--- config.mk ---
export PLATFORM = ihp-sg13g2
export DESIGN_NAME = mcu51_cycle_sequencer
export DESIGN_NICKNAME = d
export VERILOG_FILES = /design/src/rtl/mcu51_seq_pkg.sv /design/src/rtl/mcu51_cycle_sequencer_timing.sv /design/src/rtl/mcu51_cycle_sequencer.sv
export SDC_FILE = /design/constraint.sdc
export NUM_CORES = 1
export LEC_CHECK = 0
export ABC_CLOCK_PERIOD_IN_PS = 1700
export BUFFER_PORTS_ARGS = -buffer_cell sg13g2_buf_2
export CORE_MARGIN = 22
export CORE_UTILIZATION = 55
export DETAILED_ROUTE_END_ITERATION = 10
export PLACE_DENSITY = 0.8
export SETUP_SLACK_MARGIN = 0.1
export SLEW_MARGIN = 40
export SYNTH_ARGS = -nofsm -noshare
export SYNTH_HDL_FRONTEND = slang
export SYNTH_HIERARCHICAL = 1
export SYNTH_SLANG_ARGS = --single-unit
--- constraint.sdc ---
create_clock -name clk -period 1.7 [get_ports clk]
set_clock_uncertainty 0.05 [all_clocks]
set_input_delay 0.34 -clock clk [delete_from_list [all_inputs] [get_ports clk]]
set_output_delay 0.34 -clock clk [all_outputs]
set_load 0.01 [all_outputs]
--- src/rtl/mcu51_seq_pkg.sv ---
// Shared timing constants, encodings and helpers for the MCU51 machine-cycle sequencer.
package mcu51_seq_pkg;

    localparam int TICKS_PER_MC = 12;
    localparam int MAX_MC       = 4;

    localparam logic [3:0] T_SLOT_B = 4'd6;
    localparam logic [3:0] T_ALE_A  = 4'd1;
    localparam logic [3:0] T_PSEN_A = 4'd3;
    localparam logic [3:0] T_CS_A   = 4'd4;
    localparam logic [3:0] T_LAT_A  = 4'd5;
    localparam logic [3:0] T_ALE_B  = 4'd7;
    localparam logic [3:0] T_PSEN_B = 4'd9;
    localparam logic [3:0] T_CS_B   = 4'd10;
    localparam logic [3:0] T_LAT_B  = 4'd11;
    localparam logic [3:0] T_WB     = 4'd10;
    localparam logic [3:0] T_LAST   = 4'd11;

    // inst_mc encoding; 2'b11 also decodes as four machine cycles
    typedef enum logic [1:0] {
        MC_1 = 2'b00,
        MC_2 = 2'b01,
        MC_4 = 2'b10
    } mc_enc_e;

    typedef enum logic [1:0] {
        FETCH_OP,
        FETCH_B1,
        FETCH_B2,
        EXEC
    } seq_state_e;

    function automatic logic [1:0] len_eff(input logic [1:0] len);
        return (len == 2'd0) ? 2'd1 : len;
    endfunction

    // Index of the final machine cycle; three-byte opcodes need MC1 for their last byte.
    function automatic logic [1:0] last_mc_of(input logic [1:0] len, input logic [1:0] mc);
        logic [1:0] last;
        if (mc[1])
            last = 2'd3;
        else if (mc == MC_2)
            last = 2'd1;
        else
            last = 2'd0;
        if (len == 2'd3 && last == 2'd0)
            last = 2'd1;
        return last;
    endfunction

endpackage

--- src/rtl/mcu51_cycle_sequencer_timing.sv ---
// Tick / machine-cycle counter with stall hold; exposes next-state values for registered decode.
module mc_timing_gen
    import mcu51_seq_pkg::*;
(
    input  logic       clk,
    input  logic       reset,
    input  logic       stall,
    input  logic [1:0] last_mc,
    output logic [3:0] tick,
    output logic [1:0] mc_idx,
    output logic [3:0] tick_next,
    output logic [1:0] mc_next
);

    always_comb begin
        tick_next = tick;
        mc_next   = mc_idx;
        if (!stall) begin
            if (tick == T_LAST) begin
                tick_next = 4'd0;
                mc_next   = (mc_idx == last_mc) ? 2'd0 : mc_idx + 2'd1;
            end else begin
                tick_next = tick + 4'd1;
            end
        end
    end

    always_ff @(posedge clk) begin
        if (reset) begin
            tick   <= 4'd0;
            mc_idx <= 2'd0;
        end else begin
            tick   <= tick_next;
            mc_idx <= mc_next;
        end
    end

endmodule

--- src/rtl/mcu51_cycle_sequencer.sv ---
// Fetch/execute sequencer: slot FSM plus strobe decode, all outputs registered from next-state values.
module mcu51_cycle_sequencer
    import mcu51_seq_pkg::*;
(
    input  logic       clk,
    input  logic       reset,
    input  logic [1:0] inst_len,
    input  logic [1:0] inst_mc,
    input  logic       jump_taken,
    input  logic       stall,
    output logic       ale,
    output logic       psen_n,
    output logic       code_cs,
    output logic       ir_en,
    output logic       b1_en,
    output logic       b2_en,
    output logic       pc_en,
    output logic       pc_load,
    output logic       wb_en,
    output logic [1:0] mc_idx,
    output logic [3:0] tick
);

    seq_state_e state, state_next;
    logic [1:0] len_q, last_mc, mc_next;
    logic [3:0] tick_next;
    logic       jump_q, jump_sel, last_next;
    logic       slot_a, slot_b, fetch_lat;
    logic       ale_d, psen_d, cs_d, ir_d, b1_d, b2_d, pc_d, ld_d, wb_d;

    mc_timing_gen u_timing (
        .clk       (clk),
        .reset     (reset),
        .stall     (stall),
        .last_mc   (last_mc),
        .tick      (tick),
        .mc_idx    (mc_idx),
        .tick_next (tick_next),
        .mc_next   (mc_next)
    );

    // Operand-byte decision is made at tick 6 from the freshly decoded length.
    always_comb begin
        state_next = state;
        if (!stall) begin
            unique case (state)
                FETCH_OP: if (tick == T_LAT_A) state_next = FETCH_B1;
                FETCH_B1: begin
                    if (tick == T_SLOT_B && len_eff(inst_len) < 2'd2)
                        state_next = EXEC;
                    else if (tick == T_LAT_B)
                        state_next = (len_q == 2'd3) ? FETCH_B2 : EXEC;
                end
                FETCH_B2: if (tick == T_LAT_A) state_next = EXEC;
                EXEC:     state_next = EXEC;
            endcase
            if (tick == T_LAST && mc_idx == last_mc)
                state_next = FETCH_OP;
        end
    end

    always_comb begin
        slot_a    = (state_next == FETCH_OP) || (state_next == FETCH_B2);
        slot_b    = (state_next == FETCH_B1);
        last_next = (mc_next == last_mc);
        ale_d     = (tick_next >= T_ALE_A && tick_next <= T_ALE_A + 4'd1) ||
                    (tick_next >= T_ALE_B && tick_next <= T_ALE_B + 4'd1);
        psen_d    = (slot_a && tick_next >= T_PSEN_A && tick_next <= T_LAT_A) ||
                    (slot_b && tick_next >= T_PSEN_B && tick_next <= T_LAT_B);
        cs_d      = (slot_a && tick_next >= T_CS_A && tick_next <= T_LAT_A) ||
                    (slot_b && tick_next >= T_CS_B && tick_next <= T_LAT_B);
        fetch_lat = (slot_a && tick_next == T_LAT_A) || (slot_b && tick_next == T_LAT_B);
        ir_d      = fetch_lat && (state_next == FETCH_OP);
        b1_d      = fetch_lat && (state_next == FETCH_B1);
        b2_d      = fetch_lat && (state_next == FETCH_B2);
        wb_d      = (tick_next == T_WB) && last_next;
        // jump_q covers stalls between the wb_en clock and the tick-11 advance
        jump_sel  = wb_en ? jump_taken : jump_q;
        ld_d      = (tick_next == T_LAST) && last_next && jump_sel && !fetch_lat;
        pc_d      = fetch_lat || ld_d;
    end

    always_ff @(posedge clk) begin
        if (reset) begin
            state   <= FETCH_OP;
            len_q   <= 2'd1;
            last_mc <= 2'd0;
            jump_q  <= 1'b0;
        end else begin
            state <= state_next;
            if (state == FETCH_B1 && tick == T_SLOT_B) begin
                len_q   <= len_eff(inst_len);
                last_mc <= last_mc_of(inst_len, inst_mc);
            end
            if (wb_en)
                jump_q <= jump_taken;
        end
    end

    always_ff @(posedge clk) begin
        if (reset || stall) begin
            ale     <= 1'b0;
            psen_n  <= 1'b1;
            code_cs <= 1'b0;
            ir_en   <= 1'b0;
            b1_en   <= 1'b0;
            b2_en   <= 1'b0;
            pc_en   <= 1'b0;
            pc_load <= 1'b0;
            wb_en   <= 1'b0;
        end else begin
            ale     <= ale_d;
            psen_n  <= !psen_d;
            code_cs <= cs_d;
            ir_en   <= ir_d;
            b1_en   <= b1_d;
            b2_en   <= b2_d;
            pc_en   <= pc_d;
            pc_load <= ld_d;
            wb_en   <= wb_d;
        end
    end

endmodule

--- ihp-sg13g2_excerpts/config.mk ---
# Excerpt of ihp-sg13g2/config.mk
# A value set with ?= is a default, which the design's own settings replace.
export DONT_USE_CELLS += \
sg13g2_lgcp_1 \
sg13g2_sighold \
sg13g2_slgcp_1 \
sg13g2_dfrbp_2
export IO_PLACER_V ?= Metal2
export IO_PLACER_H ?= Metal3
export MIN_ROUTING_LAYER    ?= Metal2
export MAX_ROUTING_LAYER    ?= Metal5
--- ihp-sg13g2_excerpts/tech.lef ---
# Excerpt of ihp-sg13g2/lef/sg13g2_tech.lef
LAYER Metal1
  TYPE ROUTING ;
  DIRECTION HORIZONTAL ;
  PITCH 0.42 ;
  WIDTH 0.16 ;
END Metal1
LAYER Metal2
  TYPE ROUTING ;
  DIRECTION VERTICAL ;
  PITCH 0.48 ;
  WIDTH 0.20 ;
END Metal2
LAYER Metal3
  TYPE ROUTING ;
  DIRECTION HORIZONTAL ;
  PITCH 0.42 ;
  WIDTH 0.20 ;
END Metal3
LAYER Metal4
  TYPE ROUTING ;
  DIRECTION VERTICAL ;
  PITCH 0.48 ;
  WIDTH 0.20 ;
END Metal4
LAYER Metal5
  TYPE ROUTING ;
  DIRECTION HORIZONTAL ;
  PITCH 0.42 ;
  WIDTH 0.20 ;
END Metal5
# Excerpt of ihp-sg13g2/lef/sg13g2_stdcell.lef
SITE CoreSite
  CLASS CORE ;
  SIZE 0.48 BY 3.78 ;
END CoreSite
--- ihp-sg13g2_excerpts/setRC.tcl ---
# Excerpt of ihp-sg13g2/setRC.tcl
# kohm/um and pF/um, for estimates until the routed wires are extracted.
set_layer_rc -layer Metal2 -resistance 2.53519E-03 -capacitance 1.69121E-04
set_layer_rc -layer Metal3 -resistance 1.54329E-03 -capacitance 1.82832E-04
set_layer_rc -layer Metal4 -resistance 6.31424E-04 -capacitance 1.66454E-04
set_layer_rc -layer Metal5 -resistance 6.84051E-04 -capacitance 8.57431E-05
set_wire_rc -signal -resistance 2.07259E-03 -capacitance 1.73072E-04
set_wire_rc -clock -resistance 2.48603E-03 -capacitance 1.44812E-04
--- ihp-sg13g2_excerpts/cells.lib ---
/* Excerpt of the cell library that the flow read, with its values unchanged. It holds, for a
   selection of cell families, the type with the most total area after synthesis of the first run.
   It also covers part of the worst setup path after synthesis of the first run. Delay tables are
   given for some arcs of that path, cut to the rows and columns near its slews and loads. Of an
   arc's conditions, only those that set its delay on the path are kept. Further tables are
   examples, with their first few index points only. Other cells, attributes and tables are omitted.
   */
/* ihp-sg13g2/lib/sg13g2_stdcell_typ_1p20V_25C.lib */
library (sg13g2_stdcell_typ_1p20V_25C) {
  delay_model : table_lookup;
  capacitive_load_unit (1,pf);
  leakage_power_unit : "1pW";
  time_unit : "1ns";
  voltage_unit : "1V";
  nom_temperature : 25;
  nom_voltage : 1.2;
  operating_conditions (sg13g2_stdcell_typ_1p20V_25C) {
    process : 1;
    temperature : 25;
    voltage : 1.2;
  }
  power_lut_template (POWER_7x7ds1) {
    variable_1 : input_transition_time;
    variable_2 : total_output_net_capacitance;
  }
  lu_table_template (TIMING_DELAY_7x7ds1) {
    variable_1 : input_net_transition;
    variable_2 : total_output_net_capacitance;
  }
  power_lut_template (passive_POWER_7x1ds1) {
    variable_1 : input_transition_time;
  }
  cell (sg13g2_a22oi_1) {
    area : 10.8486;
    pin (Y) {
      direction : "output";
      function : "!((A1*A2)+(B1*B2))";
      max_capacitance : 0.3;
      timing () {
        related_pin : "B1";
        timing_sense : negative_unate;
        timing_type : combinational;
        when : "(A1 * !A2)";
        cell_rise (TIMING_DELAY_7x7ds1) {
          index_1 ("0.0186, 0.0966");
          index_2 ("0.001, 0.0234");
          values ( \
            "0.0570122, 0.189285", \
            "0.0875936, 0.225227" \
          );
        }
      }
    }
    pin (A1) {
      direction : "input";
      capacitance : 0.00310361;
    }
    pin (A2) {
      direction : "input";
      capacitance : 0.00309569;
    }
    pin (B1) {
      direction : "input";
      capacitance : 0.00303787;
    }
    pin (B2) {
      direction : "input";
      capacitance : 0.00301539;
    }
  }
  cell (sg13g2_and2_1) {
    area : 9.072;
    cell_leakage_power : 137.61;
    pin (X) {
      direction : "output";
      function : "(A*B)";
      max_capacitance : 0.3;
    }
    pin (A) {
      direction : "input";
      capacitance : 0.00254256;
    }
    pin (B) {
      direction : "input";
      capacitance : 0.00253612;
    }
  }
  cell (sg13g2_buf_4) {
    area : 14.5152;
    pin (X) {
      direction : "output";
      function : "A";
      max_capacitance : 1.2;
      timing () {
        related_pin : "A";
        timing_sense : positive_unate;
        timing_type : combinational;
        cell_fall (TIMING_DELAY_7x7ds1) {
          index_1 ("0.0186, 0.0966");
          index_2 ("0.001, 0.0936");
          values ( \
            "0.0624446, 0.126646", \
            "0.0998451, 0.165055" \
          );
        }
      }
    }
    pin (A) {
      direction : "input";
      capacitance : 0.00370215;
    }
  }
  cell (sg13g2_dfrbpq_1) {
    area : 48.9888;
    cell_leakage_power : 510.516;
    pin (Q) {
      direction : "output";
      function : "IQ";
      max_capacitance : 0.3;
    }
    pin (CLK) {
      direction : "input";
      capacitance : 0.00276968;
      internal_power () {
        rise_power (passive_POWER_7x1ds1) {
          index_1 ("0.0186, 0.0966, 0.174");
          values ( \
            "0.0110468, 0.0106605, 0.0106869" \
          );
        }
      }
    }
    pin (D) {
      direction : "input";
      capacitance : 0.00141962;
    }
    pin (RESET_B) {
      direction : "input";
      capacitance : 0.00508666;
    }
    ff (IQ,IQN) {
      clear : "RESET_B'";
      clocked_on : "CLK";
      next_state : "D";
    }
  }
  cell (sg13g2_mux2_1) {
    area : 18.144;
    cell_leakage_power : 246.339;
    pin (X) {
      direction : "output";
      function : "(!S*A0)+(S*A1)";
      max_capacitance : 0.3;
      timing () {
        related_pin : "S";
        timing_sense : negative_unate;
        timing_type : combinational;
        when : "(A0 * !A1)";
        cell_fall (TIMING_DELAY_7x7ds1) {
          index_1 ("0.0186, 0.0966, 0.174, 0.3294");
          index_2 ("0.001, 0.0234, 0.039");
          values ( \
            "0.138607, 0.204684, 0.240811", \
            "0.171992, 0.237997, 0.274246", \
            "0.193266, 0.259153, 0.295551", \
            "0.223782, 0.289763, 0.326061" \
          );
        }
      }
    }
    pin (A0) {
      direction : "input";
      capacitance : 0.00278055;
    }
    pin (A1) {
      direction : "input";
      capacitance : 0.00288461;
    }
    pin (S) {
      direction : "input";
      capacitance : 0.00505031;
    }
  }
  cell (sg13g2_nand3b_1) {
    area : 12.7008;
    pin (Y) {
      direction : "output";
      function : "!(!A_N*B*C)";
      max_capacitance : 0.3;
      timing () {
        related_pin : "A_N";
        timing_sense : positive_unate;
        timing_type : combinational;
        cell_fall (TIMING_DELAY_7x7ds1) {
          index_1 ("0.0186, 0.0966");
          index_2 ("0.001, 0.0234");
          values ( \
            "0.0761481, 0.214057", \
            "0.107709, 0.245637" \
          );
        }
      }
    }
    pin (A_N) {
      direction : "input";
      capacitance : 0.00222256;
    }
    pin (B) {
      direction : "input";
      capacitance : 0.00297309;
    }
    pin (C) {
      direction : "input";
      capacitance : 0.00298984;
    }
  }
  cell (sg13g2_nor2_1) {
    area : 7.2576;
    pin (Y) {
      direction : "output";
      function : "!(A+B)";
      max_capacitance : 0.3;
      timing () {
        related_pin : "A";
        timing_sense : negative_unate;
        timing_type : combinational;
        cell_fall (TIMING_DELAY_7x7ds1) {
          index_1 ("0.0186, 0.0966");
          index_2 ("0.001, 0.0234");
          values ( \
            "0.025147, 0.0766595", \
            "0.0514367, 0.123247" \
          );
        }
      }
    }
    pin (A) {
      direction : "input";
      capacitance : 0.00304068;
    }
    pin (B) {
      direction : "input";
      capacitance : 0.00291906;
    }
  }
  cell (sg13g2_nor2b_1) {
    area : 9.072;
    cell_leakage_power : 130.258;
    pin (Y) {
      direction : "output";
      function : "!(A+!B_N)";
      max_capacitance : 0.3;
      internal_power () {
        related_pin : "B_N";
        rise_power (POWER_7x7ds1) {
          index_1 ("0.0186, 0.0966");
          index_2 ("0.001, 0.0234");
          values ( \
            "0.00436584, 0.0045332", \
            "0.00426615, 0.00448037" \
          );
        }
      }
    }
    pin (A) {
      direction : "input";
      capacitance : 0.00292348;
    }
    pin (B_N) {
      direction : "input";
      capacitance : 0.00226593;
    }
  }
  cell (sg13g2_xnor2_1) {
    area : 14.5152;
    cell_leakage_power : 194.767;
    pin (Y) {
      direction : "output";
      function : "!(A^B)";
      max_capacitance : 0.3;
    }
    pin (A) {
      direction : "input";
      capacitance : 0.00562179;
    }
    pin (B) {
      direction : "input";
      capacitance : 0.00508831;
    }
  }
}
# [After elaboration in Yosys (flattened, before gate mapping)]
# Cells that the tools add are included.
[totals] regBits=22 input_bits=8 output_inout_bits=15 wordCells=100
[classes] add_sub_neg=2 n_lt_le_gt_ge=11 eq_ne=16 n_mux=20 reduce_logical=36
[ops] cell="two-way mux 2 bit" n=14
[ops] cell="logical AND 1 bit" n=23
[ops] cell="equality test 4 x 3 -> 1 bit, second input constant" n=3
[ops] cell="equality test 4 bit, second input constant" n=3
[ops] cell="equality test 2 bit, second input constant" n=5
[ops] cell=">= comparator 4 x 3 -> 1 bit, second input constant" n=2
[ops] cell=">= comparator 4 bit, second input constant" n=2
[ops] cell="<= comparator 4 bit, second input constant" n=2
[ops] cell="zero test 2 bit" n=4
[ops] cell="two-way mux 4 bit" n=2
[ops] cell="case mux 2 bit (4 select lines)" n=1
[ops] cell="logical OR 1 bit" n=7
[ops] cell="equality test 2 x 1 -> 1 bit, second input constant" n=3
[ops] cell="adder 4 x 1 -> 4 bit, second input constant" n=1
[ops] cell="equality test 2 bit" n=2
[ops] cell=">= comparator 4 x 1 -> 1 bit, second input constant" n=1
[ops] cell=">= comparator 4 x 2 -> 1 bit, second input constant" n=1
[ops] cell="<= comparator 4 x 2 -> 1 bit, second input constant" n=1
[ops] cell="<= comparator 4 x 3 -> 1 bit, second input constant" n=1
[ops] cell="two-way mux 1 bit" n=3
[ops] cell="adder 2 x 1 -> 2 bit, second input constant" n=1
[ops] cell="zero test 1 bit" n=2
[ops] cell="< comparator 2 bit, second input constant" n=1

# [Longest topological paths before layout]
# Gate-level depths: netlist of the first run.
[depth] word_depth=15 mapped_depth=9 mapped_depth_nobuf=8

# [Cells and area by module]
# Netlist of the first run, hierarchy kept.
[modules_own_cells] mod="mcu51_cycle_sequencer" instances=1 cells_per_inst=88 area_each_um2=1520.4 seq_area_each_um2=783.8
[modules_own_cells] mod="mc_timing_gen" instances=1 cells_per_inst=37 area_each_um2=609.6 seq_area_each_um2=293.9

# [Least setup slack after synthesis of the first run]
# OpenSTA, ideal clock, no wires.
[synth_timing] kind="input -> register" startpoint="in stall" endpoint="reg pc_en" setup_time_ps=122 t_arrival_ps=1170 required_time_ps=1528 setup_slack_ps=358 path_stages=8 n_path_buf=1 cell_sequence="nand3b_1 -> buf_4 -> nor3_1 -> a21o_1 -> nor2_1 -> and2_1 -> a22oi_1 -> mux2_1"
[synth_via] word_cells_on_any_way=19 cone_classes="5 x eq/ne; 3 x mux; 11 x reduce/logical"
[synth_lines] item="from (decl)" line="mcu51_cycle_sequencer.sv:10" rtl="input logic stall,"
[synth_lines] item="two-way mux 4 bit *" line="mcu51_cycle_sequencer_timing.sv:18" rtl="if (!stall) begin"
[synth_lines] item="named net tick_next[2]" line="mcu51_cycle_sequencer.sv:26" rtl="logic [3:0] tick_next;"
[synth_lines] item="equality test 4 x 3 -> 1 bit or equality test 4 bit (tied branches)" line="mcu51_cycle_sequencer.sv:72, mcu51_cycle_sequencer.sv:79"
[synth_lines] item="logical AND 1 bit" line="mcu51_cycle_sequencer.sv:72" rtl="fetch_lat = (slot_a && tick_next == T_LAT_A) || (slot_b && tick_next == T_LAT_B);"
[synth_lines] item="logical OR 1 bit" line="mcu51_cycle_sequencer.sv:72"
[synth_lines] item="zero test 1 bit" line="mcu51_cycle_sequencer.sv:79" rtl="ld_d = (tick_next == T_LAST) && last_next && jump_sel && !fetch_lat;"
[synth_lines] item="logical AND 1 bit" line="mcu51_cycle_sequencer.sv:79"
[synth_lines] item="logical OR 1 bit *" line="mcu51_cycle_sequencer.sv:80" rtl="pc_d = fetch_lat || ld_d;"
[synth_lines] item="to (signal assigned)" line="mcu51_cycle_sequencer.sv:118" rtl="pc_en <= pc_d;"
[synth_lines] item="to (decl)" line="mcu51_cycle_sequencer.sv:17" rtl="output logic pc_en,"
# Mark *: on every way through the listed nets, which the timed path passes. The rest lies on a longest branch.
# A chain may end at the register's enable or synchronous reset.

# [Final worst setup path of the first run]
[layout_timing] startpoint="reg u_timing.tick[1]" endpoint="reg pc_en"
[layout_via] word_cells_on_any_way=32 cone_classes="1 x add/sub; 8 x eq/ne; 11 x mux; 12 x reduce/logical"
[layout_lines] item="from (decl)" line="mcu51_cycle_sequencer_timing.sv:9" rtl="output logic [3:0] tick,"
[layout_lines] item="from (signal assigned)" line="mcu51_cycle_sequencer_timing.sv:33" rtl="tick <= tick_next;"
[layout_lines] item="adder 4 x 1 -> 4 bit or equality test 4 bit (tied branches)" line="mcu51_cycle_sequencer_timing.sv:23, mcu51_cycle_sequencer_timing.sv:19"
[layout_lines] item="two-way mux 4 bit *" line="mcu51_cycle_sequencer_timing.sv:19" rtl="if (tick == T_LAST) begin"
[layout_lines] item="two-way mux 4 bit *" line="mcu51_cycle_sequencer_timing.sv:18"
[layout_lines] item="named net tick_next[2]" line="mcu51_cycle_sequencer.sv:26"
[layout_lines] item="equality test 4 x 3 -> 1 bit or equality test 4 bit (tied branches)" line="mcu51_cycle_sequencer.sv:72, mcu51_cycle_sequencer.sv:79"
[layout_lines] item="logical AND 1 bit" line="mcu51_cycle_sequencer.sv:72"
[layout_lines] item="logical OR 1 bit" line="mcu51_cycle_sequencer.sv:72"
[layout_lines] item="zero test 1 bit" line="mcu51_cycle_sequencer.sv:79"
[layout_lines] item="logical AND 1 bit" line="mcu51_cycle_sequencer.sv:79"
[layout_lines] item="logical OR 1 bit *" line="mcu51_cycle_sequencer.sv:80"
# Marked as above.

# [Use of the excerpt's cells after synthesis of the first run]
[synth_cell_usage] lib_cell="dfrbpq_1" n=22 total_area_um2=1077.8
[synth_cell_usage] lib_cell="nor2b_1" n=16 total_area_um2=145.2
[synth_cell_usage] lib_cell="mux2_1" n=6 total_area_um2=108.9
[synth_cell_usage] lib_cell="xnor2_1" n=6 total_area_um2=87.1
[synth_cell_usage] lib_cell="nor2_1" n=11 total_area_um2=79.8
[synth_cell_usage] lib_cell="and2_1" n=8 total_area_um2=72.6
[synth_cell_usage] lib_cell="a22oi_1" n=4 total_area_um2=43.4
[synth_cell_usage] lib_cell="nand3b_1" n=2 total_area_um2=25.4
[synth_cell_usage] lib_cell="buf_4" n=1 total_area_um2=14.5
[synth_cell_usage] lib_cell="types not in the excerpt (19)" n=49 total_area_um2=475.4
[synth_cell_usage] lib_cell="total" n=125 total_area_um2=2130.0

# [Cell delays on the worst setup path before layout of the first run]
# OpenSTA, ideal clock, no wires.
[synth_launch] kind="input -> register" input_arrival_ns=0.3400
[synth_arcs] lib_cell="nand3b_1" arc="A_N -> Y" edge_in_out="fall -> fall" input_transition_ns=0.0000 load_pF=0.0036 arc_delay_ns=0.0843
[synth_arcs] lib_cell="buf_4" arc="A -> X" edge_in_out="fall -> fall" input_transition_ns=0.0706 load_pF=0.0199 arc_delay_ns=0.1006
[synth_arcs] lib_cell="nor3_1" arc="C -> Y" edge_in_out="fall -> rise" input_transition_ns=0.0318 load_pF=0.0027 arc_delay_ns=0.0744
[synth_arcs] lib_cell="a21o_1" arc="B1 -> X" edge_in_out="rise -> rise" input_transition_ns=0.0800 load_pF=0.0169 arc_delay_ns=0.1276
[synth_arcs] lib_cell="nor2_1" arc="A -> Y" edge_in_out="rise -> fall" input_transition_ns=0.0826 load_pF=0.0053 arc_delay_ns=0.0599
[synth_arcs] lib_cell="and2_1" arc="B -> X" edge_in_out="fall -> fall" input_transition_ns=0.0396 load_pF=0.0054 arc_delay_ns=0.0824
[synth_arcs] lib_cell="a22oi_1" arc="B1 -> Y" edge_in_out="fall -> rise" input_transition_ns=0.0306 load_pF=0.0106 arc_delay_ns=0.1190
[synth_arcs] lib_cell="mux2_1" arc="S -> X" edge_in_out="rise -> fall" input_transition_ns=0.1288 load_pF=0.0014 arc_delay_ns=0.1821
[synth_capture] t_arrival_ns=1.1703 required_time_ns=1.5283 setup_slack_ns=0.3580

==> results of run 1 <==
cell usage in the layout, fill, tap and decap left out:
cell,synthesis,final
buf_1,0,7
and2_1,8,8
nor3_1,3,3
o21ai_1,5,5
nor2_1,11,11
nor2b_1,16,16
and3_1,2,2
xnor2_1,6,6
a22oi_1,4,4
or2_1,1,1
inv_1,4,6
a21o_1,1,1
nor2b_2,3,3
xor2_1,2,2
nor4_1,2,2
or4_1,1,1
nand4_1,2,2
buf_2,0,28
dfrbpq_1,22,22
a21oi_1,3,3
a21oi_2,1,1
tiehi,2,22
nand3_1,3,3
mux2_1,6,6
nand3b_1,2,2
nand2_1,5,5
and4_1,1,1
nand2b_1,7,7
or2_2,1,1
critical path, stage by stage, from the launching register on:
cell,delay [ns]
dfrbpq_1,0.28
nand3b_1,0.24
nor3_1,0.13
a21o_1,0.16
nor2_1,0.08
and2_1,0.10
a22oi_1,0.14
mux2_1,0.19
worst paths after layout:
check,from,end,slack (ns),cells past startpoint
hold reg to reg,last_mc[0]$_SDFFE_PP0P_,last_mc[0]$_SDFFE_PP0P_,0.35,2
setup reg to reg,u_timing/tick[1]$_SDFF_PP0_,pc_en$_SDFF_PP0_,0.20,7
hold / removal,reset,u_timing/tick[1]$_SDFF_PP0_,0.24,2
setup / recovery,u_timing/tick[1]$_SDFF_PP0_,pc_en$_SDFF_PP0_,0.20,7
per-layer routing:
metal	share of wire (%)	routed length (um)	vias to the layer above	track usage (%)
Metal2	57	2061	401	12.26
Metal5	0.31	11	-	0
Metal3	41	1470	22	6.945
Metal1	-	-	525	-
Metal4	1.5	54	2	0
sequential cells by signal (all words and copies together), names as in the netlist, 2 cells and up:
name and flops:
state 2, u_timing/mc_idx 2, u_timing/tick 4, len_q 2, last_mc 2
area by class of cell:
type                            instances  area share [%]
Timing Repair Buffer                   30           10.07
Sequential cell                        22           41.83
Multi-Input combinational cell         96           38.87
Tie cell                               22           6.197
Clock buffer                            5           1.761
Clock inverter                          2          0.4225
Inverter                                4          0.8451
timing repair:
| item | CTS | global route |
|---|---|---|
| setup endpoints to repair | 0 | 1 |
| resized for setup | 0 | 0 |
| hold buffers | 0 | 0 |
| setup buffers | 0 | 3 |
power breakdown:
| part | switching, mW | internal, mW |
|---|---|---|
| sequential | 0.00933 | 0.700 |
| combinational | 0.0462 | 0.0408 |
| clock | 0.109 | 0.0624 |
| total | 0.164 | 0.803 |
synth_stat cells, drive strengths merged:
| cell | n | area, um^2 |
|---|---|---|
| nand3b | 2 | 25.40 |
| and2 | 8 | 72.58 |
| nand4 | 2 | 21.77 |
| nand2b | 7 | 63.50 |
| or4 | 1 | 14.52 |
| o21ai | 5 | 45.36 |
| a22oi | 4 | 43.39 |
| or2 | 2 | 19.96 |
| tiehi | 2 | 14.52 |
| a21o | 1 | 12.70 |
| nor2b | 19 | 183.3 |
| nor2 | 11 | 79.83 |
| xor2 | 2 | 29.03 |
| nand2 | 5 | 36.29 |
| a21oi | 4 | 41.73 |
| nor3 | 3 | 27.22 |
| dfrbpq | 22 | 1078 |
| mux2 | 6 | 108.9 |
| and3 | 2 | 25.40 |
| nor4 | 2 | 21.77 |
| xnor2 | 6 | 87.09 |
| nand3 | 3 | 27.22 |
| and4 | 1 | 14.52 |
| inv | 4 | 21.77 |
| buf | 1 | 14.52 |
logic make-up after synthesis:
logic type / after synthesis
flops: 22
xor+xnor: 8
buf+inv: 5
other cells: 2
simple gates: 68
compound gates: 14
mux: 6
==> impl_metrics.toml, run 1 <==
[synthesis]
synthSimpleGateAreaFrac_pct = 29.73
netlist_area_um2 = 2130
ys_seq_area_share_pct = 50.60
ys_types = 28
ys_ff_latch = 22
syn_avg_cell_area_um2 = 17.04
synth_cells = 125
synth_mux_area_share_pct = 5.111
synth_compound_area_share_pct = 6.723
synth_comb_area_leader = "simple AND/OR/NAND/NOR gates"
synth.yosys.warnings = 4
synthXorXnorAreaFrac_pct = 5.452

[floorplanning]
tap_cells = 0
rows = 16
start_util_pct = 56.88
io_pins = 23
core_area_um2 = 3745
dieWidth_um = 106.2
die_y_um = 106.2
design.die.area_um2 = 11280

[global_route]
grt_pass1_vias = 959
antenna_found_initial = 0
grt-ovfl-total = 0
grt_pass1_wl_um = 5572
grt_max_degree = 9
grt.total_usage_pct = 4.623

[clock_tree]
cts_buffer_depth = 2
cts_made_buffers = 5
insertion_delay_ns = 0.21
clkTransAtPathRegs_ns = 0.06
htreeDepth = 2
cts_sinks = 22
cts_tree = "done"
cts_root_buf = "buf_2"

[pwr]
cellPowerDensity_nw_per_um2 = 375.7
peakVddDrop_mv = 2.020
power_leakage_nw = 82.44
p_total_mw = 0.9679

[timing]
tightest_slew_ns = 0.3006
fmax_mhz = 668.8
finalSetupViolCount = 0
setup_slack_ns = 0.2048
setup_tns_ns = 0
period_share_pct = 87.95
slew_headroom_pct = 88.01
maxSlewViolCount = 0
whs_ns = 0.2366
post-route-min-period_ns = 1.495
rsz0062_at_grt = "false"
drv_fanout = 0
hold_violations = 0

[status]
status = "complete, no violations"

[place]
post-place-cells = 171
dp_hpwl_um = 2840
gp_congestion = 0.5016
io_buffers = 22
placed_cell_area_um2 = 2497
pre_cts_slack_ns = 0.08937

[final_layout]
fin_cells = 181
syn_to_final_growth_pct = 20.95
n_fill_cell = 194
regArea_um2 = 1078
diodes = 0
fin_util_pct = 68.80
postLayoutCellArea_um2 = 2576
nets = 189
drive_above_1_share_pct = 18.23
multiInputGateArea_um2 = 1002

[critical_path]
worstSetupStartpointType = "flip-flop"
crit_path_max_fanout = 7
end_kind = "flip-flop"
crit_type = "flip-flop to flip-flop"
crit_arrival_ns = 1.52
cp.required_ns = 1.73

[drt]
drcViolationCount = 0
avgRoutedWirePerCell_um = 19.87
drtIter0Drc = 75
wl_um = 3597
antenna_left = 0
routed_via_density = 5.249
vias = 950
first_pass_iters = 5

[min_path]
hold_class = "input port to flip-flop"

[job]
maxCapViolations = 0
Power figures use the tool's default switching activity.
==> run 2: changes to the inputs <==
Settings changed: ABC_AREA set to 1.
==> impl_metrics.toml, run 2 <==
[status]
status = "complete, no violations"

[critical_path]
reg2reg_to = "pc_en$_SDFF_PP0_"
crit_path_max_fanout = 4
cp.required_ns = 1.72
crit_buf_inv = 3
end_kind = "flip-flop"
cp_common_cell = "nand3_1"
r2r_cells = 12
endpoint = "pc_en$_SDFF_PP0_"
ff2ff_setup_slack_ns = 0.22
slowest_stage = "nand3_1"
critical-path-top-delay-family = "simple AND/OR/NAND/NOR gates"
crit_arrival_ns = 1.52
worstSetupStartpointType = "input port"
critPathLaunch = "stall"
slowest_delay_ns = 0.16
cp_cell_sequence = "buf_2 > inv_4 > nand3_1 > nor2b_2 > buf_1 > a21oi_2 > nor2_1 > xor2_1 > nor3_2 > nand3_1 > nor2_1 > nand3_1 > nand2_1"
crit_type = "input port to flip-flop"
r2r_start = "u_timing/tick[3]$_SDFF_PP0_"
worst-path-stages = 13

[floorplanning]
rows = 16
die_y_um = 107.0
dieWidth_um = 107.0
start_util_pct = 57.40
core_area_um2 = 3803
tap_cells = 0
design.die.area_um2 = 11450
io_pins = 23

[clock_tree]
holdBufCountCts = 0
cts_sinks = 22
cts_tree = "done"
insertion_delay_ns = 0.20
cts_root_buf = "buf_2"
clkTransAtPathRegs_ns = 0.07
htreeDepth = 2
cts_buffer_depth = 2
cts_made_buffers = 5

[drt]
wl_um = 3806
dr_wl_metal4_um = 103
routed_via_density = 4.914
highest_layer = "Metal4"
drcViolationCount = 0
avgRoutedWirePerCell_um = 18.12
routed-wl-metal3_um = 1438
wl_metal2_um = 2264
first_pass_iters = 4
antenna_left = 0
vias = 1032
drtIter0Drc = 53

[timing]
period_share_pct = 88.02
setup_slack_ns = 0.2037
setup_tns_ns = 0
fmax_mhz = 668.3
slew_headroom_pct = 93.24
post-route-min-period_ns = 1.496
hold_violations = 0
rsz0062_at_grt = "false"
drv_fanout = 0
whs_ns = 0.2552
finalSetupViolCount = 0
tightest_slew_ns = 0.1694
maxSlewViolCount = 0

[synthesis]
synth_compound_area_share_pct = 7.398
synth.most_common_cell = "nor2_1"
netlist_area_um2 = 2183
synth_comb_area_leader = "simple AND/OR/NAND/NOR gates"
synth_top_area_cell = "dfrbpq_1"
ys_seq_area_share_pct = 49.38
synthSimpleGateAreaFrac_pct = 31.01
ys_ff_latch = 22
synth_cells = 147
synth_top_area_share_pct = 49.38
synth_mux_area_share_pct = 0.8313
synth-main-ff-cell = "dfrbpq_1"
synthXorXnorAreaFrac_pct = 4.655
ys_top_cells_by_count = "26 x nor2_1, 22 x dfrbpq_1, 19 x nand2_1"
synth.yosys.warnings = 4
ys_types = 25
netlist_top_cells_area = "dfrbpq_1 49%, nor2_1 8.6%, nand2_1 6.3%"
syn_avg_cell_area_um2 = 14.85

[final_layout]
layout_commonest_cell = "buf_2"
syn_to_final_growth_pct = 24.44
postLayoutCellArea_um2 = 2716
largest_register = "u_timing/tick"
largest_register_ffs = 4
drive_above_1_share_pct = 24.76
n_fill_cell = 199
diodes = 0
nets = 218
final_cell_mix = "27 x buf_2, 25 x nor2_1, 22 x tiehi"

[place]
pre_cts_slack_ns = -0.01704
dp_hpwl_um = 3108
gp_congestion = 0.4775
io_buffers = 22
placed_cell_area_um2 = 2564

[min_path]
min-delay-start = "reset"
holdPathStages = 2
hold_class = "input port to flip-flop"

[global_route]
grt_max_degree = 8
grt-ovfl-total = 0
grt.total_usage_pct = 4.957
antenna_found_initial = 0
grt_pass1_wl_um = 5997
grt_pass1_vias = 1010

[pwr]
power_leakage_nw = 76.65
cellPowerDensity_nw_per_um2 = 340.4
p_total_mw = 0.9247
peakVddDrop_mv = 2.235

[job]
maxCapViolations = 0
## run 2: cell types whose count changed in the layout (fill, tap and decap cells not counted), sizes merged, moves of 4 or more
cell	before	now
nand2	5	20
inv	6	23
nand2b	7	2
nor2b	19	5
buf	35	41
a21oi	4	10
mux2	6	1
and2	8	2
nand3	3	9
nor3	3	10
nor2	11	30
a22oi	4	0
## run 2: metal layers
layer	track usage (%)	vias to the layer above
Metal3	6.527	26
Metal5	0	-
Metal1	-	587
Metal2	14.40	419
Metal4	0	0
## run 2: worst min path at each step
| stage | to | slack, ns |
|---|---|---|
| 2_1_floorplan | len_q[1]$_SDFFE_PP0P_ | 0.23 |
| 3_3_place_gp | len_q[1]$_SDFFE_PP0P_ | 0.24 |
| 3_5_place_dp | len_q[1]$_SDFFE_PP0P_ | 0.25 |
| 4_1_cts | len_q[1]$_SDFFE_PP0P_ | 0.25 |
| 5_1_grt | len_q[1]$_SDFFE_PP0P_ | 0.24 |
| 6_report | len_q[1]$_SDFFE_PP0P_ | 0.26 |
## run 2: repair_timing
item / CTS / global route
resized for setup: 0 / 7
setup buffers: 0 / 9
endpoints found under the hold margin: 0 / 0
setup endpoints to repair: 0 / 5
## run 2: cell type report
| type | instances | area, um^2 | share of cell area, % |
|---|---|---|---|
| inverter | 21 | 132.5 | 4.876 |
| tie | 22 | 159.7 | 5.878 |
| sequential | 22 | 1081 | 39.81 |
| clock inverter | 2 | 10.89 | 0.4008 |
| clock buffer | 5 | 45.36 | 1.670 |
| timing repair buffer | 36 | 301.2 | 11.09 |
| multi-input combinational | 102 | 985.2 | 36.27 |
## run 2: cells by family (layout without fill, tap and decap cells)
logic type	after synthesis	after routing
and+or+nand+nor	79	79
DFF	22	22
buffers and inverters	21	64
xor gates and xnor gates	7	7
AOI/OAI and AO/OA	15	15
other	2	22
muxes	1	1
## run 2: metrics by stage
stage / utilization, % / instances
3_5_place_dp: 67.41 / 194
6_report: 71.42 / 210
3_3_place_gp: 67.41 / 194
5_1_grt: 71.42 / 210
2_1_floorplan: - / 167
4_1_cts: 68.89 / 201
## run 2: power breakdown
group | internal, mW | switching (mW)
Sequential | 0.696 | 0.00208
Combinational | 0.0197 | 0.0357
Clock | 0.0624 | 0.109
Total | 0.778 | 0.147
==> run 3: changes to the inputs <==
Settings changed: PLACE_DENSITY 0.8 to 0.76.
==> impl_metrics.toml, run 3 (same netlist as run 2, synthesis figures left out) <==
[critical_path]
critical-path-top-delay-family = "simple AND/OR/NAND/NOR gates"
crit_buf_inv = 3
end_kind = "flip-flop"
cp_common_cell = "nand3_1"
crit_arrival_ns = 1.54
slowest_delay_ns = 0.16
crit_type = "input port to flip-flop"
cp.required_ns = 1.73
worstSetupStartpointType = "input port"
slowest_stage = "nand3_1"
cp_cell_sequence = "buf_2 > inv_4 > nand3_1 > nor2b_2 > nand2_1 > inv_1 > nor2_1 > xor2_1 > nor3_2 > nand3_1 > nor2_1 > nand3_1 > nand2_1"
crit_path_max_fanout = 4

[floorplanning]
core_area_um2 = 3803
tap_cells = 0
design.die.area_um2 = 11450
io_pins = 23
rows = 16
dieWidth_um = 107.0
start_util_pct = 57.40
die_y_um = 107.0

[pwr]
power_leakage_nw = 79.87
peakVddDrop_mv = 4.063
cellPowerDensity_nw_per_um2 = 343.8

[timing]
hold_violations = 0
tightest_slew_ns = 0.1684
slew_headroom_pct = 93.29
rsz0062_at_grt = "false"
maxSlewViolCount = 0
fmax_mhz = 661.4
finalSetupViolCount = 0
drv_fanout = 0
period_share_pct = 88.94
whs_ns = 0.2566
post-route-min-period_ns = 1.512

[final_layout]
nets = 214
final_cell_mix = "29 x buf_2, 25 x nor2_1, 22 x tiehi"
postLayoutCellArea_um2 = 2680
diodes = 0
syn_to_final_growth_pct = 22.78
n_fill_cell = 196
largest_register = "u_timing/tick"
layout_commonest_cell = "buf_2"
drive_above_1_share_pct = 25.24
largest_register_ffs = 4

[clock_tree]
clkTransAtPathRegs_ns = 0.06
htreeDepth = 2
cts_buffer_depth = 2
insertion_delay_ns = 0.20
cts_root_buf = "buf_2"
cts_tree = "done"
cts_made_buffers = 5
cts_sinks = 22

[drt]
wl_metal2_um = 2069
antenna_left = 0
vias = 1002
drtIter0Drc = 41
avgRoutedWirePerCell_um = 18.20
drcViolationCount = 0
wl_um = 3750
routed_via_density = 4.864
routed-wl-metal3_um = 1578
first_pass_iters = 4
dr_wl_metal4_um = 102

[global_route]
antenna_found_initial = 0
grt_pass1_vias = 1049
grt_max_degree = 8
grt.total_usage_pct = 5.136
grt-ovfl-total = 0
grt_pass1_wl_um = 6199

[status]
status = "complete, no violations"

[place]
io_buffers = 22
placed_cell_area_um2 = 2578
dp_hpwl_um = 3102
gp_congestion = 0.4978

[min_path]
hold_class = "input port to flip-flop"

[job]
maxCapViolations = 0
-- run 3: cell types whose count changed in the layout (fill, tap and decap cells not counted), sizes merged --
cell and change:
buf -4
-- run 3: cell type report --
type	instances	area (um^2)	share of cell area, %
clock buffer	5	45.36	1.693
clock inverter	2	10.89	0.4062
inverter	21	132.5	4.942
multi-input combinational	102	976.1	36.43
sequential	22	1080	40.28
tie	22	159.7	5.958
timing repair buffer	32	275.8	10.29
-- run 3: path summary, 6_finish.rpt --
check | start | slack [ns] | cells after the start | end
worst min-delay path | reset | 0.26 | 2 | state[1]$_SDFF_PP0_
worst max-delay path | stall | 0.19 | 13 | pc_en$_SDFF_PP0_
worst max register to register | u_timing/tick[3]$_SDFF_PP0_ | 0.22 | 12 | pc_en$_SDFF_PP0_
worst min register to register | len_q[1]$_SDFFE_PP0P_ | 0.28 | 2 | len_q[1]$_SDFFE_PP0P_
-- run 3: repair_timing --
action	CTS	global route
endpoints found under the setup margin	0	2
setup buffers	0	3
hold buffers	0	0
gates resized for setup	0	7
-- run 3: per-layer routing --
| metal | GRT usage (%) | vias up | part of all wire, % |
|---|---|---|---|
| Metal1 | - | 582 | - |
| Metal2 | 13.91 | 401 | 55 |
| Metal3 | 7.507 | 19 | 42 |
| Metal4 | 0 | 0 | 2.7 |
| Metal5 | 0 | - | 0 |
-- run 3: per-stage QoR --
step / cells / setup slack [ns] / total power, mW / setup TNS, ns / utilization [%]
2_1_floorplan: 167 / 0.2397 / 0.7399 / 0 / -
3_3_place_gp: 196 / 0.04630 / 0.7612 / 0 / 67.80
3_5_place_dp: 196 / -0.06309 / 0.7629 / -0.1112 / 67.80
4_1_cts: 203 / 0.1351 / 0.9221 / 0 / 69.27
5_1_grt: 206 / 0.07187 / 0.9444 / 0 / 70.47
6_report: 206 / 0.1879 / 0.9213 / 0 / 70.47
-- run 3: report_power, final --
| group | switching (mW) | internal, mW |
|---|---|---|
| Combinational | 0.0346 | 0.0198 |
| Clock | 0.107 | 0.0623 |
| Sequential | 0.00172 | 0.695 |
| Total | 0.144 | 0.778 |
